## config.mk

```make
export PLATFORM = asap7
export DESIGN_NAME = orion_fork_sync
export DESIGN_NICKNAME = d
export VERILOG_FILES = /design/src/rtl/orion_fork_pkg.sv /design/src/rtl/orion_sync_bit.sv /design/src/rtl/orion_fork_sync.sv
export SDC_FILE = /design/constraint.sdc
export NUM_CORES = 1
export LEC_CHECK = 0
export BUFFER_PORTS_ARGS = -buffer_cell BUFx3_ASAP7_75t_R
export CAP_MARGIN = 15
export CORE_UTILIZATION = 57
export CORNER = BC
export CTS_CLUSTER_SIZE = 16
export DETAILED_ROUTE_END_ITERATION = 10
export GPL_ROUTABILITY_DRIVEN = 0
export PLACE_DENSITY = 0.89
export SYNTH_ARGS = -nofsm -noshare
export SYNTH_HDL_FRONTEND = slang
export SYNTH_HIERARCHICAL = 1
export SYNTH_MINIMUM_KEEP_SIZE = 0
export SYNTH_SLANG_ARGS = --single-unit
```

## constraint.sdc

```tcl
# times in ps, capacitances in fF
create_clock -name clk -period 250 [get_ports clk]
set_input_delay 37.5 -clock clk [delete_from_list [all_inputs] [get_ports clk]]
set_output_delay 37.5 -clock clk [all_outputs]
set_load 0.5 [all_outputs]
```

## src/rtl/orion_fork_pkg.sv

```systemverilog
// orion_fork_pkg: shared state type for the clocked orion fork
package orion_fork_pkg;
  typedef enum logic [1:0] {IDLE, LAUNCH, WAIT} fork_state_e;
endpackage

```

## src/rtl/orion_sync_bit.sv

```systemverilog
// orion_sync_bit: N-flop single-bit synchroniser with sync reset, STAGES=0 is a wire
module orion_sync_bit #(
  parameter int   STAGES  = 2,
  parameter logic RST_VAL = 1'b0
) (
  input  logic clk,
  input  logic reset,
  input  logic i_d,
  output logic o_q
);
  if (STAGES == 0) begin : g_wire
    logic w_unused;
    assign w_unused = clk ^ reset;
    assign o_q = i_d;
  end else begin : g_ff
    logic [STAGES-1:0] r_q;
    // shift the async input through the flop chain
    always_ff @(posedge clk) begin
      if (reset) r_q <= {STAGES{RST_VAL}};
      else begin
        r_q[0] <= i_d;
        for (int k = 1; k < STAGES; k++) r_q[k] <= r_q[k-1];
      end
    end
    assign o_q = r_q[STAGES-1];
  end
endmodule

```

## src/rtl/orion_fork_sync.sv

```systemverilog
// orion_fork_sync: 2-phase bundled-data broadcast from one input to masked outputs
module orion_fork_sync
  import orion_fork_pkg::*;
#(
  parameter int   NUM_OUT     = 2,
  parameter int   DATA_W      = 8,
  parameter int   SYNC_STAGES = 2,
  parameter logic P_INIT      = 1'b0
) (
  input  logic               clk,
  input  logic               reset,
  input  logic               inA_req,
  output logic               inA_ack,
  input  logic [DATA_W-1:0]  inA_data,
  input  logic [NUM_OUT-1:0] out_mask,
  output logic [NUM_OUT-1:0] out_req,
  input  logic [NUM_OUT-1:0] out_ack,
  output logic [DATA_W-1:0]  out_data,
  output logic               busy,
  output logic               protocol_err
);
  fork_state_e        r_state;
  logic               r_ack;
  logic [NUM_OUT-1:0] r_req;
  logic [NUM_OUT-1:0] r_mask;
  logic [NUM_OUT-1:0] r_ack_prev;
  logic [DATA_W-1:0]  r_data;
  logic               r_err;
  logic               w_req_s;
  logic [NUM_OUT-1:0] w_ack_s;
  logic [NUM_OUT-1:0] w_done;
  logic [NUM_OUT-1:0] w_edge;
  logic [NUM_OUT-1:0] w_bad;

  orion_sync_bit #(.STAGES(SYNC_STAGES), .RST_VAL(P_INIT)) u_sync_req (
    .clk(clk), .reset(reset), .i_d(inA_req), .o_q(w_req_s)
  );

  for (genvar i = 0; i < NUM_OUT; i++) begin : g_ack
    orion_sync_bit #(.STAGES(SYNC_STAGES), .RST_VAL(P_INIT)) u_sync_ack (
      .clk(clk), .reset(reset), .i_d(out_ack[i]), .o_q(w_ack_s[i])
    );
  end

  // a channel is done once it is masked off or its ack phase has caught up with its req
  assign w_done = ~r_mask | ~(w_ack_s ^ r_req);
  assign w_edge = w_ack_s ^ r_ack_prev;
  // only a masked-on channel that was still pending may see an ack edge, and only in WAIT
  assign w_bad  = (r_state == WAIT) ? w_edge & (~r_mask | ~(r_ack_prev ^ r_req)) : w_edge;

  // capture, launch and completion sequencing plus sticky error tracking
  always_ff @(posedge clk) begin
    if (reset) begin
      r_state    <= IDLE;
      r_ack      <= P_INIT;
      r_req      <= {NUM_OUT{P_INIT}};
      r_mask     <= '0;
      r_ack_prev <= {NUM_OUT{P_INIT}};
      r_data     <= '0;
      r_err      <= 1'b0;
    end else begin
      r_ack_prev <= w_ack_s;
      r_err      <= r_err | (|w_bad);
      case (r_state)
        IDLE: if (w_req_s != r_ack) begin
          r_data  <= inA_data;
          r_mask  <= out_mask;
          r_state <= LAUNCH;
        end
        LAUNCH: if (r_mask == '0) begin
          r_ack   <= ~r_ack;
          r_state <= IDLE;
        end else begin
          r_req   <= r_req ^ r_mask;
          r_state <= WAIT;
        end
        WAIT: if (&w_done) begin
          r_ack   <= ~r_ack;
          r_state <= IDLE;
        end
        default: r_state <= IDLE;
      endcase
    end
  end

  assign inA_ack      = r_ack;
  assign out_req      = r_req;
  assign out_data     = r_data;
  assign busy         = r_state != IDLE;
  assign protocol_err = r_err;
endmodule

```

==> Yosys cells after proc, flatten, opt, wreduce, memory -nomap -nowiden <==
Index checks and enable logic that the tools add are counted.
{ "totals": {"regBits": 24, "in_bits": 15, "output_inout_bits": 13, "wordCells": 47} }
{ "classes": {"eq_ne": 6, "n_mux": 8, "bitwise": 13, "reduce_logical": 10} }
{ "op_table": {"columns": ["cell", "n"], "rows": [
  ["2-bit two-way mux", 4],
  ["2-bit AND reduction", 4],
  ["2-bit bitwise XOR", 4],
  ["2-bit NOT", 3],
  ["2-bit one-hot mux with 3 select lines", 1],
  ["2-bit zero test", 2],
  ["2-bit inequality test, second input constant", 2],
  ["2-bit bitwise OR", 2],
  ["2-bit nonzero test", 2],
  ["3-bit AND reduction", 1],
  ["2-bit bitwise AND", 1],
  ["2-bit by 1-bit == test with 1-bit output, second input constant", 1],
  ["2-bit == test, second input constant", 1],
  ["1-bit two-way mux", 2],
  ["2-bit by 1-bit inequality test with 1-bit output, second input constant", 1],
  ["1-bit NOT", 2],
  ["1-bit one-hot mux with 2 select lines", 1],
  ["2-bit OR reduction", 1],
  ["1-bit inequality test", 1],
  ["1-bit bitwise OR", 1]
]} }

==> Depth between registers and ports, before layout <==
Gate-level depths: netlist of run 1.
{ "logic_depth": {"word_depth": 7, "mapped_depth": 6, "depth_no_buf": 5} }

==> By module <==
Netlist of run 1, hierarchy kept.
{ "modules_own_cells": {"columns": ["module", "n_inst", "cells_each", "area_each_um2", "seq_area_each_um2"], "rows": [
  ["orion_fork_sync", 1, 96, 12.655, 5.249],
  ["orion_sync_bit", 3, 6, 0.919, 0.583]
]} }

==> Worst setup path after synthesis of run 1 <==
Ideal clock, no wire load.
{ "synth_timing": {"path_kind": "flip-flop to flip-flop", "start": "register r_ack (netlist: inA_ack)", "end": "register r_mask[0]", "setup_ps": 15.2, "arrival_ps": 130.7, "required_ps": 234.8, "slack_ps": 104.1, "path_stages_with_launch": 6, "path_buffers": 1, "period_less_slack_ps": 145.9, "path_cell_list": "DFFHQNx1 -> XOR2x1 -> OR2x6 -> BUFx12f -> NAND2x1 -> OA211x2"} }
{ "synth_between": {"elab_chain_len": 2} }
{ "synth_lines": {"columns": ["item", "line_no", "rtl"], "rows": [
  ["start: declaration", "orion_fork_sync.sv:23", "logic r_ack;"],
  ["start signal: assignment", "orion_fork_sync.sv:71", "r_ack <= ~r_ack;"],
  ["start signal: assignment", "orion_fork_sync.sv:78", "r_ack <= ~r_ack;"],
  ["1-bit inequality test", "orion_fork_sync.sv:65", "IDLE: if (w_req_s != r_ack) begin"],
  ["2-bit AND reduction (no source line)", null, null],
  ["end signal: assignment", "orion_fork_sync.sv:67", "r_mask <= out_mask;"],
  ["end: declaration", "orion_fork_sync.sv:25", "logic [NUM_OUT-1:0] r_mask;"]
]} }
No other way between the ends.
A chain may end at the register's enable or synchronous reset.

==> Worst setup path after layout of run 1 <==
{ "layout_timing": {"start": "register r_state[0]", "end": "output port busy"} }
{ "layout_between": {"elab_chain_len": 1} }
{ "layout_lines": {"columns": ["item", "line_no", "rtl"], "rows": [
  ["start: declaration", "orion_fork_sync.sv:22", "fork_state_e r_state;"],
  ["start signal: assignment", "orion_fork_sync.sv:54", "r_state <= IDLE;"],
  ["start signal: assignment", "orion_fork_sync.sv:68", "r_state <= LAUNCH;"],
  ["start signal: assignment", "orion_fork_sync.sv:72", "r_state <= IDLE;"],
  ["2-bit nonzero test", "orion_fork_sync.sv:89", "assign busy = r_state != IDLE;"],
  ["end: declaration", "orion_fork_sync.sv:19", "output logic busy,"]
]} }
No other way between the ends.

==> impl_metrics.sql, run 1 <==
INSERT INTO impl_metrics (metric_group, metric, value, unit) VALUES
('yosys', 'netlist.top_cell.by_area', 'DFFHQNx1', ''),
('sta', 'layout_worst_path_cycle_share', '66.33', '%'),
('sta', 'period_needed', '165.8', 'ps'),
('clock_tree', 'cts_buffer_depth', '2', ''),
('cells_and_area', 'num-fill-cells', '122', ''),
('pwr', 'vdd_ir_drop_max', '6.085', 'mV'),
('pwr', 'power.combinational.fraction', '22.4', '%'),
('clock_tree', 'cts.reportedPaths.clkPinSlew', '31', 'ps'),
('cells_and_area', 'final_layout_size_suffix_gt1_share', '43.26', '%'),
('grt', 'global_route.usage.total', '5.932', '%'),
('drt', 'route.antenna.remaining_nets', '0', ''),
('cells_and_area', 'post-route-util', '74.68', '%'),
('die', 'floorplan_core_area', '24.93', 'um2'),
('die', 'die_h', '7.199', 'um'),
('yosys', 'yosys_most_used_dff', 'DFFHQNx1', ''),
('pwr', 'cellLeakagePower', '11.94', 'nW'),
('grt', 'grt_pass1_wl', '387', 'um'),
('drt', 'drcViolationCount', '0', ''),
('grt', 'largest_net_degree_at_the_start_of_global_routing', '22', ''),
('clock_tree', 'numCtsBuffers', '3', ''),
('yosys', 'synth-compound-area-share', '14.57', '%'),
('yosys', 'synth_xor_area_share', '5.298', '%'),
('setup_path', 'cp_max_stage_cell', 'DFFHQNx1', ''),
('pwr', 'switching_share', '27.72', '%'),
('pwr', 'internal_power', '222.2', 'uW'),
('sta', 'fin_tns_setup', '0', 'ps'),
('setup_path', 'crit_required', '213', 'ps'),
('drt', 'wl_per_cell', '1.271', 'um'),
('sta', 'clock_skew', '3.642', 'ps'),
('cells_and_area', 'total_nets_final', '157', ''),
('yosys', 'ys_async_sr_fraction', '0', '%'),
('setup_path', 'cpPeakStageDelay', '60', 'ps'),
('die', 'die_w', '7.199', 'um'),
('yosys', 'syn_area', '15.41', 'um2'),
('yosys', 'synth-adder-area-share', '0', '%'),
('clock_tree', 'cts_tree', 'built', ''),
('drt', 'drt-pass1-iter-count', '2', ''),
('job', 'max_capacitance_violation_count', '0', ''),
('yosys', 'avgSynthCellArea', '0.1352', 'um2'),
('yosys', 'yosys-top-cells-area', 'DFFHQNx1, NAND2x1, OA211x2', ''),
('yosys', 'yosys.area.top_type_share', '45.41', '%'),
('yosys', 'sequential_fraction_of_the_synthesis_area', '45.41', '%'),
('pwr', 'p_clk_share', '20.9', '%'),
('setup_path', 'arrival', '128', 'ps'),
('yosys', 'synth.top_cells.by_count', 'DFFHQNx1, INVx1, NAND2x1', ''),
('drt', 'drt-total-wl', '225', 'um'),
('die', 'die-area', '51.83', 'um2'),
('drt', 'post_drt_via_cell_ratio', '5.424', ''),
('sta', 'max-slew-margin-rel', '78.10', '%'),
('clock_tree', 'clkLatencyLatePin', '37', 'ps'),
('clock_tree', 'root_buffer_cell', 'BUFx2', ''),
('setup_path', 'regToRegSetupSlack', '102', 'ps'),
('setup_path', 'timing.critical_path.to_type', 'primary output', ''),
('worst_hold_path', 'timing.hold.worst.class', 'input port to register', ''),
('pwr', 'power_density', '16510', 'mW/mm2'),
('yosys', 'ys.warnings.count', '35', ''),
('yosys', 'ys_seq_elements', '24', ''),
('status', 'outcome', 'finished, final reports clean', ''),
('grt', 'grt_overflow_total', '0', ''),
('cells_and_area', 'n_antenna_cell', '0', ''),
('yosys', 'yosysMostFrequentCell', 'DFFHQNx1', ''),
('yosys', 'ys_types', '27', ''),
('clock_tree', 'post_cts_repair_resize_count', '0', ''),
('setup_path', 'critical_path_cell_by_cell', 'NAND2x2, BUFx3', ''),
('placed_design', 'dp.final_hpwl', '178.8', 'um'),
('cells_and_area', 'flow.area_growth_from_synthesis', '20.81', '%'),
('clock_tree', 'total_setup_buffers_inserted_after_cts', '0', ''),
('yosys', 'synth_comb_area_leader', 'simple AND/OR/NAND/NOR gates', ''),
('setup_path', 'worst-setup-path-type', 'register to primary output', ''),
('sta', 'fmax', '6.031', 'GHz'),
('pwr', 'p_switching', '85.20', 'uW');
-- state kept, by name (all words and copies together), names as in the netlist --
register                   count
out_data                       8
inA_ack                        1
u_sync_req/g_ff.r_q            2
r_mask                         2
g_ack.u_sync_ack/g_ff.r_q      4
r_state                        2
out_req                        2
protocol_err                   1
r_ack_prev                     2
-- cells in the final DEF (no fill, tap or decap) --
cell type and instances:
OA21x2 2, AND2x2 5, BUFx2 3, AOI21x1 1, INVx3 1, AND3x1 4
AND2x4 3, XNOR2x2 2, BUFx3 27, NOR2x1 6, AO32x1 1, DFFHQNx1 24
OR4x1 2, OA211x2 10, INVx2 3, AO21x1 2, NAND2x1 14, XOR2x2 2
OAI22x1 1, AOI211x1 1, OR2x2 1, AOI22x1 1, INVx1 19, XOR2x1 1
OR2x6 1, OR3x1 3, NAND2x2 1
-- routing by layer --
metal  up-vias  part of all wire (%)  wire length [um]  track usage, %
M4          20                   6.2                14           2.377
M6           0                     0                 0               0
M2         485                    40                89           12.78
M5           0                   7.1                16           3.685
M7           -                     0                 0               0
M3          42                    46               104           10.56
M1         413                     -                 -               -
-- path summary, 6_finish.rpt --
path,startpoint,end,cells past startpoint
setup / recovery,r_state[0]$_SDFFE_PP0P_,busy,2
hold / removal,inA_req,u_sync_req/g_ff.r_q[0]$_SDFF_PP0_,2
setup reg to reg,r_state[0]$_SDFFE_PP0P_,out_req[0]$_SDFFE_PP0P_,4
hold reg to reg,g_ack[0].u_sync_ack/g_ff.r_q[0]$_SDFF_PP0_,g_ack[0].u_sync_ack/g_ff.r_q[1]$_SDFF_PP0_,1
-- through the flow --
step | hold slack, ps | setup WS (ps) | cell area, um2 | std cells | power [mW]
final | 8.589 | 84.18 | 18.62 | 177 | 0.3074
after floorplan | 32.23 | 104.1 | 15.41 | 114 | 0.2309
after global routing | 7.229 | 80.92 | 18.62 | 177 | 0.3162
after detailed placement | 33.39 | 98.53 | 18.33 | 173 | 0.2491
after global placement | 33.24 | 102.2 | 18.33 | 173 | 0.2477
after CTS | 8.439 | 84.21 | 18.62 | 177 | 0.3092
-- power groups by stage --
| stage | Clock [mW] | Sequential [mW] | Combinational (mW) |
|---|---|---|---|
| 3_3_place_gp | 0 | 0.180 | 0.0679 |
| 4_1_cts | 0.0654 | 0.175 | 0.0693 |
| 5_1_grt | 0.0686 | 0.175 | 0.0722 |
| 3_5_place_dp | 0 | 0.180 | 0.0691 |
| 6_report | 0.0641 | 0.174 | 0.0688 |
| 2_1_floorplan | 0 | 0.177 | 0.0535 |
-- worst max-delay path, delay by kind of cell, from the launching register on --
family | cells | cell delay, ps
and+or+nand+nor | 1 | 16
DFF | 1 | 60
buffers and inverters | 1 | 15
-- final cells by class --
type                    count  area [um2]  area share, %
clock inverters             1     0.07290         0.3915
multi-input cells          64       6.911          37.12
flip-flops and latches     24       6.998          37.59
well taps                  36       1.050          5.638
inverters                  22       1.006          5.403
clock buffers               3      0.2187          1.175
repair buffers             27       2.362          12.69
-- cell families after synthesis --
kind of cell	Yosys count
AND/OR/NAND/NOR	40
XOR/XNOR	5
buffers and inverters	26
AO/OA/AOI/OAI	19
flip-flops	24
No activity file was read; power rests on OpenSTA's default activity.
==> run 2: changes to the inputs <==
- CORE_UTILIZATION: 57 -> 48
- PLACE_DENSITY: 0.89 -> 0.81
- clock period: 250 -> 146 ps (I/O delays scaled with it)
==> run 2 against run 1 <==
  * Sequential power grew 70%
  * Global-route usage shrank 0.37 points
  * Sequential share of layout area shrank 1.5 points
  * Final cell count grew 6.8%
  * Critical path type unchanged
  * Largest cell class unchanged
  * Largest power group unchanged
==> impl_metrics.sql, run 2 (synthesis results as in run 1) <==
INSERT INTO impl_metrics (metric_group, metric, value, unit) VALUES
('setup_path', 'critical_path_cell_by_cell', 'BUFx3, INVx1, BUFx3', ''),
('grt', 'global_route.usage.total', '5.563', '%'),
('clock_tree', 'numClockSinks', '24', ''),
('cells_and_area', 'num-fill-cells', '164', ''),
('clock_tree', 'cts.reportedPaths.clkPinSlew', '28', 'ps'),
('setup_path', 'cpPeakStageDelay', '44', 'ps'),
('drt', 'route.antenna.remaining_nets', '0', ''),
('cells_and_area', 'final_common_cell', 'BUFx3', ''),
('setup_path', 'crit_required', '124', 'ps'),
('clock_tree', 'cts_buffer_depth', '2', ''),
('drt', 'drt-pass1-iter-count', '2', ''),
('drt', 'post_drt_via_cell_ratio', '5.259', ''),
('sta', 'finalMaxSlewViolations', '0', ''),
('sta', 'clock_skew', '2.767', 'ps'),
('sta', 'worst-slew-pin-transition', '70.70', 'ps'),
('setup_path', 'crit_path_frequent_cell', 'BUFx3', ''),
('drt', 'drt-total-wl', '242', 'um'),
('cells_and_area', 'post-route-util', '63.99', '%'),
('cells_and_area', 'layout_common_cells', 'BUFx3, DFFHQNx1, INVx1, NAND2x1, OA211x2', ''),
('placed_design', 'dp_slack', '7.122', 'ps'),
('status', 'outcome', 'finished, final reports clean', ''),
('setup_path', 'crit_path_max_fanout', '3', ''),
('clock_tree', 'clkLatencyLatePin', '35', 'ps'),
('cells_and_area', 'stdcell_count', '189', ''),
('placed_design', 'postPlaceCellArea', '18.97', 'um2'),
('sta', 'fmax', '7.103', 'GHz'),
('sta', 'timing.final.ws_setup', '5.212', 'ps'),
('setup_path', 'cp_max_stage_cell', 'DFFHQNx1', ''),
('die', 'die_h', '7.666', 'um'),
('die', 'die-area', '58.77', 'um2'),
('placed_design', 'post-place-cells', '183', ''),
('grt', 'grt_pass1_vias', '1019', ''),
('pwr', 'cellLeakagePower', '12.75', 'nW'),
('sta', 'layout_worst_path_cycle_share', '96.43', '%'),
('sta', 'hold_viol', '0', ''),
('die', 'io_pins', '28', ''),
('cells_and_area', 'final_layout_size_suffix_gt1_share', '46.31', '%'),
('job', 'max_capacitance_violation_count', '0', ''),
('cells_and_area', 'total_nets_final', '166', ''),
('die', 'floorplan_core_area', '30.33', 'um2'),
('grt', 'largest_net_degree_at_the_start_of_global_routing', '22', ''),
('placed_design', 'numPortBuffers', '27', ''),
('die', 'die_w', '7.666', 'um'),
('clock_tree', 'htreeDepth', '1', ''),
('clock_tree', 'numCtsBuffers', '3', ''),
('pwr', 'vdd_ir_drop_max', '14.12', 'mV'),
('pwr', 'power_density', '26890', 'mW/mm2'),
('clock_tree', 'total_setup_buffers_inserted_after_cts', '0', ''),
('sta', 'max-slew-margin-rel', '77.91', '%'),
('setup_path', 'worstPathBufferInverterCount', '3', ''),
('drt', 'num_vias', '994', ''),
('die', 'initial_utilization', '50.82', '%'),
('sta', 'period_needed', '140.8', 'ps'),
('sta', 'whs', '2.793', 'ps'),
('clock_tree', 'cts_tree', 'built', ''),
('setup_path', 'reg2reg_depth', '4', ''),
('cells_and_area', 'final_cell_area', '19.41', 'um2'),
('drt', 'drt_iter0_drc', '9', ''),
('sta', 'setup_violations', '0', ''),
('setup_path', 'worst-setup-path-type', 'register to primary output', ''),
('grt', 'grt_pass1_wl', '425', 'um'),
('die', 'rows', '20', ''),
('sta', 'fin_tns_setup', '0', 'ps'),
('worst_hold_path', 'timing.hold.worst.class', 'input port to register', ''),
('setup_path', 'critPathTopFamily', 'flip-flops', ''),
('worst_hold_path', 'timing.hold.worst_path_depth', '2', ''),
('clock_tree', 'post_cts_repair_resize_count', '0', ''),
('cells_and_area', 'largest_register_ffs', '8', ''),
('drt', 'drcViolationCount', '0', ''),
('sta', 'rsz_0062_raised_after_global_routing', 'no', ''),
('drt', 'wl_per_cell', '1.280', 'um'),
('setup_path', 'arrival', '119', 'ps'),
('setup_path', 'timing.critical_path.to_type', 'primary output', ''),
('pwr', 'fin_total_pwr', '521.9', 'uW'),
('setup_path', 'crit_path_start_kind', 'register', ''),
('setup_path', 'path_depth', '3', ''),
('clock_tree', 'root_buffer_cell', 'BUFx2', ''),
('cells_and_area', 'n_antenna_cell', '0', ''),
('grt', 'grt_overflow_total', '0', ''),
('placed_design', 'dp.final_hpwl', '182.1', 'um'),
('cells_and_area', 'flow.area_growth_from_synthesis', '25.92', '%');
==> run 2: cell count changes in the layout (fill, tap and decap cells not counted), sizes merged <==
cell / delta
BUF: +9
INV: -1
==> run 2: final cells by class <==
cell class / instances / area [um2] / area share (%)
Clock buffer: 3 / 0.2187 / 1.127
Inverter: 22 / 1.006 / 5.184
Timing Repair Buffer: 36 / 3.106 / 16.00
Sequential cell: 24 / 6.998 / 36.06
Multi-Input combinational cell: 64 / 6.911 / 35.61
Tap cell: 40 / 1.166 / 6.011
==> run 2: worst paths after layout <==
path / from / to / slack (ps)
worst max register to register: r_state[1]$_SDFFE_PP0P_ / out_req[1]$_SDFFE_PP0P_ / 7
worst max-delay path: out_req[0]$_SDFFE_PP0P_ / out_req[0] / 5
worst min register to register: u_sync_req/g_ff.r_q[0]$_SDFF_PP0_ / u_sync_req/g_ff.r_q[1]$_SDFF_PP0_ / 34
worst min-delay path: inA_data[6] / out_data[6]$_SDFFE_PP0P_ / 3
==> run 2: routing by layer <==
layer / track usage, % / up-vias / wire, um / share of wire, %
M7: 0 / - / 0 / 0
M6: 0 / 0 / 0 / 0
M5: 1.876 / 0 / 7 / 2.9
M4: 2.473 / 13 / 25 / 10
M3: 11.15 / 43 / 115 / 48
M2: 11.70 / 509 / 93 / 38
M1: - / 429 / - / -
==> run 2: report_power, final <==
part	internal (mW)	leakage, nW	switching (mW)
logic	0.0751	8.72	0.0513
clock network	0.0283	0.130	0.0711
registers	0.278	3.90	0.0180
total	0.382	12.8	0.140
==> run 2: what timing repair did <==
| action | CTS | global route |
|---|---|---|
| hold buffers | 3 | 0 |
| endpoints found under the setup margin | 0 | 0 |
| endpoints found under the hold margin | 3 | 0 |
==> run 3: changes to the inputs <==
--- a/config.mk
+++ b/config.mk
@@ -14,4 +14,5 @@
 export GPL_ROUTABILITY_DRIVEN = 0
 export PLACE_DENSITY = 0.81
+export SKIP_LAST_GASP = 1
 export SYNTH_ARGS = -nofsm -noshare
 export SYNTH_HDL_FRONTEND = slang
==> constraint.sdc (replaced) <==
# times in ps, capacitances in fF
create_clock -name clk -period 146 [get_ports clk]
set_input_delay 21.9 -clock clk [delete_from_list [all_inputs] [get_ports clk]]
set_output_delay 21.9 -clock clk [all_outputs]
set_load 2 [all_outputs]
==> run 3 against run 2 <==
  * Power grew 1.9%
  * Setup slack lost 0.14 ps
  * Wire length grew 0.41%
  * Final cell count grew 1.1%
  * Clock power is essentially flat
  * Die area is the same
  * First-iteration DRC count shrank 78%
  * Combinational power grew 9%
  * Utilization grew 0.58 points
==> impl_metrics.sql, run 3 (synthesis results as in run 1) <==
INSERT INTO impl_metrics (metric_group, metric, value, unit) VALUES
('status', 'outcome', 'finished, final reports clean', ''),
('cells_and_area', 'post-route-util', '64.57', '%'),
('grt', 'grt_overflow_total', '0', ''),
('clock_tree', 'numClockSinks', '24', ''),
('grt', 'global_route.usage.total', '5.563', '%'),
('pwr', 'vdd_ir_drop_max', '14.52', 'mV'),
('clock_tree', 'cts_tree', 'built', ''),
('setup_path', 'worstReg2RegEnd', 'out_req[1]$_SDFFE_PP0P_', ''),
('clock_tree', 'clkLatencyLatePin', '35', 'ps'),
('placed_design', 'post-place-cells', '183', ''),
('setup_path', 'cpPeakStageDelay', '43', 'ps'),
('setup_path', 'crit_required', '124', 'ps'),
('die', 'floorplan_core_area', '30.33', 'um2'),
('worst_hold_path', 'hold_end', 'out_data[6]$_SDFFE_PP0P_', ''),
('setup_path', 'timing.critical_path.to_type', 'primary output', ''),
('die', 'die_w', '7.666', 'um'),
('setup_path', 'regToRegStartpoint', 'r_state[1]$_SDFFE_PP0P_', ''),
('sta', 'rsz_0062_raised_after_global_routing', 'no', ''),
('cells_and_area', 'largest_register_ffs', '8', ''),
('die', 'io_pins', '28', ''),
('sta', 'fin_tns_setup', '0', 'ps'),
('clock_tree', 'cts.reportedPaths.clkPinSlew', '28', 'ps'),
('drt', 'drcViolationCount', '0', ''),
('grt', 'grt_pass1_vias', '1019', ''),
('sta', 'fmax', '7.096', 'GHz'),
('sta', 'layout_worst_path_cycle_share', '96.53', '%'),
('setup_path', 'crit_path_frequent_cell', 'BUFx3', ''),
('die', 'die-area', '58.77', 'um2'),
('sta', 'clock_skew', '2.708', 'ps'),
('drt', 'drt-pass1-iter-count', '2', ''),
('sta', 'hold_viol', '0', ''),
('setup_path', 'crit_path_max_fanout', '3', ''),
('job', 'max_capacitance_violation_count', '0', ''),
('die', 'die_h', '7.666', 'um'),
('setup_path', 'cp_max_stage_cell', 'DFFHQNx1', ''),
('placed_design', 'dp.final_hpwl', '182.1', 'um'),
('grt', 'grt_pass1_wl', '425', 'um'),
('clock_tree', 'root_buffer_cell', 'BUFx2', ''),
('setup_path', 'regToRegSetupSlack', '7', 'ps'),
('setup_path', 'crit_path_start_kind', 'register', ''),
('setup_path', 'arrival', '119', 'ps'),
('die', 'rows', '20', ''),
('pwr', 'cellLeakagePower', '13.05', 'nW'),
('sta', 'period_needed', '140.9', 'ps'),
('drt', 'wl_per_cell', '1.272', 'um'),
('drt', 'post_drt_via_cell_ratio', '5.225', ''),
('setup_path', 'reg2reg_depth', '4', ''),
('clock_tree', 'htreeDepth', '1', ''),
('drt', 'num_vias', '998', ''),
('worst_hold_path', 'timing.hold.worst.class', 'input port to register', ''),
('drt', 'drt-total-wl', '243', 'um'),
('cells_and_area', 'n_antenna_cell', '0', ''),
('die', 'initial_utilization', '50.82', '%'),
('drt', 'route.antenna.remaining_nets', '0', ''),
('cells_and_area', 'total_nets_final', '168', ''),
('cells_and_area', 'layout_common_cells', 'BUFx3, DFFHQNx1, INVx1, NAND2x1, OA211x2', ''),
('cells_and_area', 'final_layout_size_suffix_gt1_share', '47.02', '%'),
('cells_and_area', 'flow.area_growth_from_synthesis', '27.06', '%'),
('sta', 'setup_violations', '0', ''),
('worst_hold_path', 'min_from', 'inA_data[6]', ''),
('grt', 'largest_net_degree_at_the_start_of_global_routing', '22', ''),
('sta', 'max-slew-margin-rel', '77.29', '%'),
('sta', 'whs', '3.029', 'ps'),
('worst_hold_path', 'timing.hold.worst_path_depth', '2', ''),
('sta', 'worst-slew-pin-transition', '72.66', 'ps'),
('setup_path', 'critical_path_cell_by_cell', 'BUFx3, INVx1, BUFx3', ''),
('cells_and_area', 'final_common_cell', 'BUFx3', ''),
('sta', 'finalMaxSlewViolations', '0', ''),
('clock_tree', 'cts_buffer_depth', '2', ''),
('cells_and_area', 'stdcell_count', '191', ''),
('drt', 'drt_iter0_drc', '2', ''),
('setup_path', 'worst-setup-path-type', 'register to primary output', ''),
('clock_tree', 'numCtsBuffers', '3', ''),
('placed_design', 'numPortBuffers', '27', ''),
('pwr', 'power_density', '27170', 'mW/mm2');
-- run 3: metrics by stage --
step | area (um2) | power, mW | setup WS, ps
6_report | 19.58 | 0.5320 | 5.067
5_1_grt | 19.58 | 0.5482 | 0.5104
4_1_cts | 19.41 | 0.5337 | 2.565
3_5_place_dp | 18.97 | 0.4395 | 7.122
3_3_place_gp | 18.97 | 0.4377 | 9.983
2_1_floorplan | 15.41 | 0.4034 | 0.1068
-- run 3: timing repair --
item / CTS / global route
endpoints found under the setup margin: 0 / 2
setup buffers: 0 / 2
hold buffers: 3 / 0
gates resized for setup: 0 / 0
endpoints found under the hold margin: 3 / 0
-- run 3: how the worst max path moves through the flow --
stage                                 startpoint                       to  slack (ps)  cells after the start
6_report                 out_req[0]$_SDFFE_PP0P_               out_req[0]           5                      3
3_5_place_dp             r_state[1]$_SDFFE_PP0P_  out_req[1]$_SDFFE_PP0P_           7                      4
4_1_cts                  out_req[0]$_SDFFE_PP0P_               out_req[0]           3                      3
2_1_floorplan               inA_ack$_SDFFE_PP0P_   r_mask[0]$_SDFFE_PP0P_         0.1                      5
5_1_grt                  out_req[0]$_SDFFE_PP0P_               out_req[0]         0.5                      3
3_3_place_gp   u_sync_req/g_ff.r_q[1]$_SDFF_PP0_   r_mask[0]$_SDFFE_PP0P_          10                      5
-- run 3: critical path, delay by kind of cell, from the launching register on --
kind / cells / cell delay [ps]
flip-flops: 1 / 43
buffers and inverters: 3 / 41
-- run 3: final cells by class --
type                    instances  area, um2
well taps                      40      1.166
clock buffers                   3     0.2187
fillers                       160      10.75
flip-flops and latches         24      6.998
repair buffers                 38      3.281
inverters                      22      1.006
multi-input cells              64      6.911
-- run 3: metal layers --
layer / part of all wire [%] / vias up / routed length [um] / track usage [%]
M6: 0 / 0 / 0 / 0
M4: 11 / 13 / 26 / 2.473
M3: 48 / 45 / 117 / 11.15
M1: - / 434 / - / -
M7: 0 / - / 0 / 0
M5: 2.9 / 0 / 7 / 1.876
M2: 38 / 506 / 92 / 11.70
-- run 3: report_power, final --
part           leakage, nW  switching, mW  internal, mW
clock                0.130         0.0708        0.0283
combinational         9.01         0.0598        0.0770
sequential            3.90         0.0179         0.278
total                 13.0          0.149         0.383
